[src/rtl/vga_timing_gen.sv]
// Purpose: parametrised VGA raster timing generator with colour re-alignment pipeline.
// Latency: coordinates 1 clock after counter; pins DRAW_LAT+1 clocks after coordinates.
// Backpressure: none; free-running raster, draw_* sampled unconditionally every clock.
module vga_timing_gen #(
    parameter int H_ACTIVE = 1440,
    parameter int H_FP     = 80,
    parameter int H_SYNC   = 152,
    parameter int H_BP     = 232,
    parameter int V_ACTIVE = 900,
    parameter int V_FP     = 1,
    parameter int V_SYNC   = 3,
    parameter int V_BP     = 28,
    parameter bit HS_POL   = 1'b0,
    parameter bit VS_POL   = 1'b1,
    parameter int COLOR_W  = 4,
    parameter int DRAW_LAT = 0,
    localparam int X_W     = (H_ACTIVE > 1) ? $clog2(H_ACTIVE) : 1,
    localparam int Y_W     = (V_ACTIVE > 1) ? $clog2(V_ACTIVE) : 1
) (
    input  logic               i_clk,
    input  logic               i_rst,
    input  logic [COLOR_W-1:0] i_draw_r,
    input  logic [COLOR_W-1:0] i_draw_g,
    input  logic [COLOR_W-1:0] i_draw_b,
    output logic [X_W-1:0]     o_curr_x,
    output logic [Y_W-1:0]     o_curr_y,
    output logic               o_coord_valid,
    output logic               o_frame_start,
    output logic               o_hsync,
    output logic               o_vsync,
    output logic               o_de,
    output logic [COLOR_W-1:0] o_pix_r,
    output logic [COLOR_W-1:0] o_pix_g,
    output logic [COLOR_W-1:0] o_pix_b
);

    localparam int H_TOTAL = H_SYNC + H_BP + H_ACTIVE + H_FP;
    localparam int V_TOTAL = V_SYNC + V_BP + V_ACTIVE + V_FP;
    // One spare count of headroom so the active-end bound never aliases to 0
    localparam int HC_W    = $clog2(H_TOTAL + 1);
    localparam int VC_W    = $clog2(V_TOTAL + 1);

    localparam logic [HC_W-1:0] H_LAST     = HC_W'(H_TOTAL - 1);
    localparam logic [HC_W-1:0] H_SYNC_END = HC_W'(H_SYNC);
    localparam logic [HC_W-1:0] H_ACT_BEG  = HC_W'(H_SYNC + H_BP);
    localparam logic [HC_W-1:0] H_ACT_END  = HC_W'(H_SYNC + H_BP + H_ACTIVE);
    localparam logic [VC_W-1:0] V_LAST     = VC_W'(V_TOTAL - 1);
    localparam logic [VC_W-1:0] V_SYNC_END = VC_W'(V_SYNC);
    localparam logic [VC_W-1:0] V_ACT_BEG  = VC_W'(V_SYNC + V_BP);
    localparam logic [VC_W-1:0] V_ACT_END  = VC_W'(V_SYNC + V_BP + V_ACTIVE);

    logic [HC_W-1:0]    r_h_cnt;
    logic [VC_W-1:0]    r_v_cnt;
    logic               w_h_last;
    logic               w_v_last;
    logic               w_active;
    logic               w_hs_raw;
    logic               w_vs_raw;

    logic [X_W-1:0]     r_curr_x;
    logic [Y_W-1:0]     r_curr_y;
    logic               r_coord_valid;
    logic               r_frame_start;
    logic               r_hs_raw;
    logic               r_vs_raw;

    logic [DRAW_LAT:0]  r_hs_sr;
    logic [DRAW_LAT:0]  r_vs_sr;
    logic [DRAW_LAT:0]  r_de_sr;
    logic [COLOR_W-1:0] r_draw_r;
    logic [COLOR_W-1:0] r_draw_g;
    logic [COLOR_W-1:0] r_draw_b;
    logic               w_de;

    // Position decode of the current counter state
    always_comb begin
        w_h_last = (r_h_cnt == H_LAST);
        w_v_last = (r_v_cnt == V_LAST);
        w_active = (r_h_cnt >= H_ACT_BEG) && (r_h_cnt < H_ACT_END) &&
                   (r_v_cnt >= V_ACT_BEG) && (r_v_cnt < V_ACT_END);
        w_hs_raw = (r_h_cnt < H_SYNC_END) ? HS_POL : ~HS_POL;
        w_vs_raw = (r_v_cnt < V_SYNC_END) ? VS_POL : ~VS_POL;
    end

    // Raster counters: h wraps every line, v advances only on the h wrap
    always_ff @(posedge i_clk or posedge i_rst) begin
        if (i_rst) begin
            r_h_cnt <= '0;
            r_v_cnt <= '0;
        end else if (w_h_last) begin
            r_h_cnt <= '0;
            r_v_cnt <= w_v_last ? '0 : r_v_cnt + VC_W'(1);
        end else begin
            r_h_cnt <= r_h_cnt + HC_W'(1);
        end
    end

    // Coordinate stage: everything the draw logic sees, plus raw syncs kept in phase with it
    always_ff @(posedge i_clk or posedge i_rst) begin
        if (i_rst) begin
            r_curr_x      <= '0;
            r_curr_y      <= '0;
            r_coord_valid <= 1'b0;
            r_frame_start <= 1'b0;
            r_hs_raw      <= ~HS_POL;
            r_vs_raw      <= ~VS_POL;
        end else begin
            r_curr_x      <= w_active ? X_W'(r_h_cnt - H_ACT_BEG) : '0;
            r_curr_y      <= w_active ? Y_W'(r_v_cnt - V_ACT_BEG) : '0;
            r_coord_valid <= w_active;
            r_frame_start <= (r_h_cnt == '0) && (r_v_cnt == '0);
            r_hs_raw      <= w_hs_raw;
            r_vs_raw      <= w_vs_raw;
        end
    end

    // Delay syncs/DE by the draw latency plus the colour register so they meet the colour at the pins
    always_ff @(posedge i_clk or posedge i_rst) begin
        if (i_rst) begin
            r_hs_sr <= {(DRAW_LAT + 1){~HS_POL}};
            r_vs_sr <= {(DRAW_LAT + 1){~VS_POL}};
            r_de_sr <= '0;
        end else begin
            r_hs_sr[0] <= r_hs_raw;
            r_vs_sr[0] <= r_vs_raw;
            r_de_sr[0] <= r_coord_valid;
            for (int i = 1; i <= DRAW_LAT; i++) begin
                r_hs_sr[i] <= r_hs_sr[i-1];
                r_vs_sr[i] <= r_vs_sr[i-1];
                r_de_sr[i] <= r_de_sr[i-1];
            end
        end
    end

    // Single register on the returning colour
    always_ff @(posedge i_clk or posedge i_rst) begin
        if (i_rst) begin
            r_draw_r <= '0;
            r_draw_g <= '0;
            r_draw_b <= '0;
        end else begin
            r_draw_r <= i_draw_r;
            r_draw_g <= i_draw_g;
            r_draw_b <= i_draw_b;
        end
    end

    // Pin drive: colour blanked whenever the aligned DE is low
    always_comb begin
        w_de          = r_de_sr[DRAW_LAT];
        o_hsync       = r_hs_sr[DRAW_LAT];
        o_vsync       = r_vs_sr[DRAW_LAT];
        o_de          = w_de;
        o_pix_r       = w_de ? r_draw_r : '0;
        o_pix_g       = w_de ? r_draw_g : '0;
        o_pix_b       = w_de ? r_draw_b : '0;
        o_curr_x      = r_curr_x;
        o_curr_y      = r_curr_y;
        o_coord_valid = r_coord_valid;
        o_frame_start = r_frame_start;
    end

endmodule

[config.mk]
export PLATFORM = ihp-sg13g2
export DESIGN_NAME = vga_timing_gen
export DESIGN_NICKNAME = d
export VERILOG_FILES = /design/src/rtl/vga_timing_gen.sv
export SDC_FILE = /design/constraint.sdc
export NUM_CORES = 1
export LEC_CHECK = 0
export ABC_AREA = 0
export BUFFER_PORTS_ARGS = -buffer_cell sg13g2_buf_2
export CAP_MARGIN = 40
export CORE_AREA = 25 25 127 130
export DETAILED_ROUTE_END_ITERATION = 10
export DIE_AREA = 0 0 152 155
export PLACE_DENSITY_LB_ADDON = 0.08
export RECOVER_POWER = 100
export SETUP_SLACK_MARGIN = 0.02
export SYNTH_ARGS = -nofsm -noshare
export SYNTH_HDL_FRONTEND = slang
export SYNTH_SLANG_ARGS = --single-unit
[constraint.sdc]
create_clock -name i_clk -period 1.9 [get_ports i_clk]
set_clock_uncertainty 0.2 [all_clocks]
set_input_delay 0.38 -clock i_clk [delete_from_list [all_inputs] [get_ports i_clk]]
set_output_delay 0.38 -clock i_clk [all_outputs]
set_load 0.02 [all_outputs]
# Yosys cells after proc, flatten, opt, wreduce, memory -nomap -nowiden
# Index checks and enable logic that the tools add are counted.
[classes] addsub=4 n_lt_le_gt_ge=6 eq_ne=2 n_mux=9 n_reduce_logical=6
[ops] op="$mux W11" n=2
[ops] op="$mux W10" n=2
[ops] op="$mux W4" n=3
[ops] op="$add A11 B1 Y11 const B" n=1
[ops] op="$eq A11 B11 Y1 const B" n=1
[ops] op="$ge A11 B9 Y1 const B" n=1
[ops] op="$logic_not A11 Y1" n=1
[ops] op="$lt A11 B11 Y1 const B" n=1
[ops] op="$lt A11 B8 Y1 const B" n=1
[ops] op="$sub A11 B9 Y11 const B" n=1
[ops] op="$add A10 B1 Y10 const B" n=1
[ops] op="$eq A10 B10 Y1 const B" n=1
[ops] op="$ge A10 B5 Y1 const B" n=1
[ops] op="$logic_not A10 Y1" n=1
[ops] op="$lt A10 B10 Y1 const B" n=1
[ops] op="$lt A10 B2 Y1 const B" n=1
[ops] op="$sub A10 B5 Y10 const B" n=1
[ops] op="$logic_and A1 B1 Y1" n=4
[ops] op="$mux W1" n=2
[totals] ff_bits=61 inputBits=14 output_inout_bits=38 wordCells=41

# Depth between registers and ports, before layout
# Gate-level depths: netlist of run 1.
[logic_depth] depth_word=5 ltp_mapped=8 mapped_depth_nobuf=4

# Least setup slack after synthesis of run 1
# No wires, ideal clock.
[synth_timing] path_kind="register to register" from="register r_v_cnt[0]" to="register r_curr_x[4] (netlist: o_curr_x[4])" setup_ns=0.138 arrival_ns=0.982 required_time_ns=1.562 slack_ns=0.579 stages_incl_launch_ff=9 n_path_buf=4 synth_period_minus_slack_ns=1.321 path_cell_list="dfrbpq_1 > buf_16 > and4_1 > buf_4 > a21o_2 > buf_8 > nor2_2 > buf_8 > nor4_2"
[synth_between] elab_chain_len=4 elab_cells_between_ends=5 cone_classes="order compare: 2; mux: 1; reduce/logical: 2"
[synth_lines] element="from (decl)" line="53" source="logic [VC_W-1:0] r_v_cnt;"
[synth_lines] element="from (signal assigned)" line="92" source="r_v_cnt <= w_v_last ? '0 : r_v_cnt + VC_W'(1);"
[synth_lines] element="$ge A10 B5 Y1" line="80" source="(r_v_cnt >= V_ACT_BEG) && (r_v_cnt < V_ACT_END);"
[synth_lines] element="$logic_and A1 B1 Y1" line="79" source="w_active = (r_h_cnt >= H_ACT_BEG) && (r_h_cnt < H_ACT_END) &&"
[synth_lines] element="$logic_and A1 B1 Y1 *" line="80"
[synth_lines] element="$mux W11 *" line="108" source="r_curr_x <= w_active ? X_W'(r_h_cnt - H_ACT_BEG) : '0;"
[synth_lines] element="to (signal assigned)" line="108"
[synth_lines] element="to (decl)" line="60" source="logic [X_W-1:0] r_curr_x;"
# Mark *: on every way between the ends. The rest lies on a longest branch, timed or not.
# A chain may end at the register's enable or synchronous reset.

# Final worst setup path of run 1
[layout_timing] from="register r_h_cnt[1]" to="register r_v_cnt[5]"
[layout_between] elab_chain_len=1
[layout_lines] element="from (decl)" line="52" source="logic [HC_W-1:0] r_h_cnt;"
[layout_lines] element="from (signal assigned)" line="94" source="r_h_cnt <= r_h_cnt + HC_W'(1);"
[layout_lines] element="$eq A11 B11 Y1" line="77" source="w_h_last = (r_h_cnt == H_LAST);"
# No other way between the ends.

==> metrics.yaml, run 1 <==
die:
  die-area_mm2: 0.0236
  fp.dieW_um: 152
  tap_cells: 0
  fp.dieH_um: 155
  start_util_pct: 49.3
  core_mm2: 0.0103
  num_rows: 27
  io_pins: 52
synthesis:
  syn-num-nets: 258
  synthMuxAreaShare_pct: 1.07
  syn_area_mm2: 0.00509
  synth_cell_types: 35
  synth.area.top_cells: "dfrbpq_1, nor4_2, xnor2_1, and2_1, nor4_1"
  yosysTopAreaCell: "dfrbpq_1"
  syn_inst: 244
  synth_simple_gate_area_share_pct: 23.1
  synth_top_area_share_pct: 58.7
  synthTopCellsByCount: "dfrbpq_1, and2_1, xnor2_1"
  syn_avg_cell_area_um2: 20.9
  synth_comb_area_leader: "simple AND/OR/NAND/NOR gates"
  ys_ff_latch: 61
  yosys_warnings: 1
  synth_compound_area_share_pct: 4.56
  yosysMostFrequentCell: "dfrbpq_1"
  synth_xor_area_share_pct: 5.42
  ys.flop_type: "dfrbpq_1"
  seq_area_frac_synth_pct: 58.7
route:
  drtPass1Iterations: 4
  wl_per_cell_um: 24.6
  vias: 2004
  wl_um: 8380
  via_per_inst: 5.89
  drcViolationCount: 0
  initialDrtViolationCount: 120
  ant_nets: 0
power:
  leakage_nw: 306
  max-vdd-ir-drop_v: 0.00461
  power_density_mw_per_mm2: 463
cells_and_area:
  nets: 353
  instances_no_fill: 340
  drive_above_1_share_pct: 10.0
  num_antenna_cells: 0
  regArea_mm2: 0.00299
  area_growth_pct: 16.6
  multiInputGateArea_mm2: 0.00163
  fill_cells: 566
job:
  maxCapViolations: 0
timing:
  slew_headroom_pct: 84.2
  rsz0062_at_grt: "no"
  worstMarginPinSlew_ns: 0.396
  clock.fmax_ghz: 0.626
  final_hold_viol_count: 0
  fin_crit_ns: 1.60
  setup_viol: 0
  fin_crit_sh_pct: 84.1
  finalSetupTns_ns: 0
  setup_ws_ns: 0.301
  drv_fanout: 1
  maxSlewViolCount: 0
clock_tree:
  cts_resized: 0
  cts_buffers: 17
  h-tree-depth: 4
  clkTransAtPathRegs_ns: 0.03
  cts_sinks: 61
  worstSkewPairLatency_ns: 0.33
  root_buffer: "buf_4"
  clock_path_buffers: 2
  cts_tree: "built"
  postCtsSetupRepairBufs: 0
  ctsHoldBuffers: 14
grt:
  antenna_found_initial: 0
  grt_pass1_vias: 2176
  grt_pass1_wl_um: 13700
  grt_overflow_total: 0
  grt_max_degree: 17
  grt_usage_pct: 5.17
status:
  status: "finished, violations left"
  failed_checks: "fanout limit"
placement:
  io_buffers: 51
  gp_congestion: 0.517
  dp_cells: 306
  post-place-ws_ns: 0.327
  dp.final_hpwl_um: 6360
critical_path:
  endpoint_kind: "flip-flop"
  crit_path_start_kind: "flip-flop"
  crit_type: "flip-flop to flip-flop"
  critPathArrivalTime_ns: 1.61
  worstPathRequired_ns: 1.91
  worstPathMaxFanout: 8
hold_path:
  hold_class: "flip-flop to flip-flop"
-- cell usage in the layout, fill, tap and decap left out, drive strengths merged --
cell type,Yosys,layout
a21o,2,2
a21oi,6,6
a221oi,2,2
a22oi,2,2
and2,18,18
and3,3,3
and4,2,2
buf,17,96
dfrbpq,61,61
dlygate4sd3,0,14
inv,15,18
mux2,3,3
nand2,12,12
nand2b,5,5
nand3,7,7
nand3b,1,1
nand4,5,5
nor2,7,7
nor2b,1,1
nor3,10,10
nor4,26,26
o21ai,11,11
or2,2,2
or3,2,2
or4,5,5
xnor2,16,16
xor2,3,3
-- path summary, 6_finish.rpt --
check                      cells past startpoint  slack (ns)          end          start
min in group asynchronous                      2        0.11  o_curr_y[9]          i_rst
hold reg to reg                                0       0.009         o_de  o_coord_valid
max in group asynchronous                      4        0.84   r_h_cnt[8]          i_rst
setup reg to reg                               5        0.30   r_v_cnt[5]     r_h_cnt[1]
setup / recovery                               5        0.30   r_v_cnt[5]     r_h_cnt[1]
hold / removal                                 0       0.009         o_de  o_coord_valid
-- worst max-delay path, cell delays in order, from the launching register on --
cell      delay (ns)
dfrbpq_1        0.24
nand4_1         0.36
nor4_1          0.25
buf_1           0.22
and2_1          0.13
mux2_1          0.09
-- state kept, by name, indices dropped and copies added (netlist names) --
register	count
o_curr_x	11
r_h_cnt	11
o_curr_y	10
r_v_cnt	10
r_draw_b	4
r_draw_g	4
r_draw_r	4
o_coord_valid	1
o_de	1
o_frame_start	1
o_hsync	1
o_vsync	1
r_hs_raw	1
r_vs_raw	1
-- cell type report --
cell class              count  share of cell area [%]
flip-flops and latches     61                    50.3
multi-input cells         151                    27.4
repair buffers             93                    14.0
clock buffers              17                    6.60
inverters                  15                    1.37
clock inverters             3                   0.275
-- layer usage --
layer,vias to the layer above,global-route usage (%),share of wire [%],wire (µm)
Metal2,898,12.2,50,4180
Metal1,1090,-,-,-
Metal5,-,0,0,0
Metal3,16,8.82,49,4130
Metal4,0,0,0.70,59
-- power by group --
part           total, mW  internal (mW)  switching (mW)
registers           1.72           1.72         0.00161
clock network      0.982          0.637           0.345
logic             0.0443         0.0238          0.0204
total               2.75           2.38           0.367
-- stage by stage --
stage | instance area (µm²) | power [mW] | hold WS [ns] | util, %
6_report | 5940 | 2.75 | 0.00862 | 57.5
5_1_grt | 5940 | 2.83 | 0.0276 | 57.5
4_1_cts | 6120 | 2.77 | 0.0147 | 59.2
3_5_place_dp | 5480 | 1.77 | -0.0136 | 53.1
3_3_place_gp | 5480 | 1.77 | -0.0157 | 53.1
2_1_floorplan | 5090 | 1.75 | -0.0164 | -
-- cells by family (layout without fill, tap and decap cells) --
kind of cell           after synthesis  after routing
buffers and inverters               32            128
flip-flops                          61             61
AND/OR/NAND/NOR                    106            106
multiplexers                         3              3
XOR/XNOR                            19             19
AO/OA/AOI/OAI                       23             23
(Power assumes the default switching activity.)
==> inputs of run 2 (changes only) <==
clock period = 1.65 ns   (was 1.9 ns; I/O delays follow)
==> metrics.yaml, run 2 (synthesis results as in run 1) <==
status:
  status: "finished, violations left"
  failed_checks: "fanout limit"
grt:
  grt_busiest_layer: "Metal2"
  grt_usage_pct: 5.26
  metal2_usage_pct: 12.7
  grt_pass1_vias: 2197
  use_metal3_pct: 8.78
  grt_use_metal4_pct: 0
  antenna_found_initial: 0
  grt_pass1_wl_um: 14100
  grt_overflow_total: 0
  grt_max_degree: 17
route:
  wl_per_cell_um: 25.3
  drcViolationCount: 0
  via_per_inst: 6.01
  vias: 2063
  wl_um: 8670
  initialDrtViolationCount: 87
  ant_nets: 0
  drtPass1Iterations: 4
clock_tree:
  cts_sinks: 61
  h-tree-depth: 4
  cts_resized: 0
  cts_buffers: 17
  clock_path_buffers: 2
  ctsHoldBuffers: 14
  root_buffer: "buf_4"
  clkTransAtPathRegs_ns: 0.03
  worstSkewPairLatency_ns: 0.32
  cts_tree: "built"
  postCtsSetupRepairBufs: 0
timing:
  setup_viol: 0
  fin_crit_ns: 1.50
  rsz0062_at_grt: "no"
  slew_headroom_pct: 86.6
  final_hold_viol_count: 0
  maxSlewViolCount: 0
  worstMarginPinSlew_ns: 0.336
  drv_fanout: 1
  finalSetupTns_ns: 0
  setup_ws_ns: 0.153
  clock.fmax_ghz: 0.668
  fin_crit_sh_pct: 90.7
die:
  die-area_mm2: 0.0236
  fp.dieH_um: 155
  tap_cells: 0
  io_pins: 52
  num_rows: 27
  core_mm2: 0.0103
  fp.dieW_um: 152
  start_util_pct: 49.3
cells_and_area:
  mostFrequentLayoutCell: "buf_1"
  drive_above_1_share_pct: 9.91
  num_antenna_cells: 0
  nets: 356
  layout_common_cells: "buf_1, dfrbpq_1, nor4_1, and2_1, inv_1"
  area_growth_pct: 16.6
  instances_no_fill: 343
power:
  power_density_mw_per_mm2: 535
  total_power_mw: 3.17
  leakage_nw: 306
  max-vdd-ir-drop_v: 0.00422
critical_path:
  cp_cell_sequence: "buf_1 -> and2_1 -> buf_1"
  critPathArrivalTime_ns: 0.97
  worstPathMaxFanout: 8
  rrSetupSlack_ns: 0.21
  worstPathRequired_ns: 1.12
  crit_type: "flip-flop to output port"
  r2r-end: "o_curr_x[2]"
  worst-r2r-cell-count: 5
  crit_path_start_kind: "flip-flop"
  cpMostUsedCell: "buf_1"
  max_stage_delay_ns: 0.21
  endpoint_kind: "output port"
  r2r_start: "r_v_cnt[2]"
  cp_slowest_cell: "dfrbpq_1"
  critPathLaunch: "o_de"
  endpoint: "o_pix_g[2]"
placement:
  post-place-ws_ns: 0.208
  gp_congestion: 0.524
  io_buffers: 51
  dp.final_hpwl_um: 6510
  dp_cells: 309
hold_path:
  hold_class: "flip-flop to flip-flop"
job:
  maxCapViolations: 0
==> run 2: critical path, delay by kind of cell (launching register included) <==
kind	cells	cell delay, ns
buffers and inverters	2	0.31
flip-flops	1	0.21
AND/OR/NAND/NOR	1	0.13
==> run 2: final cells by class <==
type                    count  area [µm²]
fillers                   570        4400
flip-flops and latches     61        2990
multi-input cells         151        1610
repair buffers             96         849
clock buffers              17         392
inverters                  15        81.6
clock inverters             3        16.3
==> run 2: worst min path at each step <==
stage          slack (ns)       to           from  depth (start not counted)
6_report            0.008     o_de  o_coord_valid                          0
5_1_grt             0.009     o_de  o_coord_valid                          0
4_1_cts              0.01     o_de  o_coord_valid                          0
3_5_place_dp        -0.02  o_hsync       r_hs_raw                          0
3_3_place_gp        -0.02  o_vsync       r_vs_raw                          0
2_1_floorplan       -0.02  o_hsync       r_hs_raw                          0
==> run 2: layer usage <==
layer	up-vias	wire [µm]
Metal3	15	4210
Metal4	0	60
Metal1	1099	-
Metal2	949	4400
Metal5	-	0
==> run 2: where the power goes <==
part	switching, mW	internal [mW]	total [mW]
registers	0.00203	1.98	1.98
logic	0.0232	0.0264	0.0496
clock network	0.409	0.733	1.14
total	0.434	2.74	3.17
==> run 2: metrics by stage <==
stage	util (%)	hold WS, ns	instance area (µm²)
floorplan	-	-0.0164	5090
detailed placement	53.3	-0.0158	5510
CTS	59.5	0.0114	6150
global placement	53.3	-0.0153	5510
global route	57.5	0.00925	5940
finish	57.5	0.00850	5940
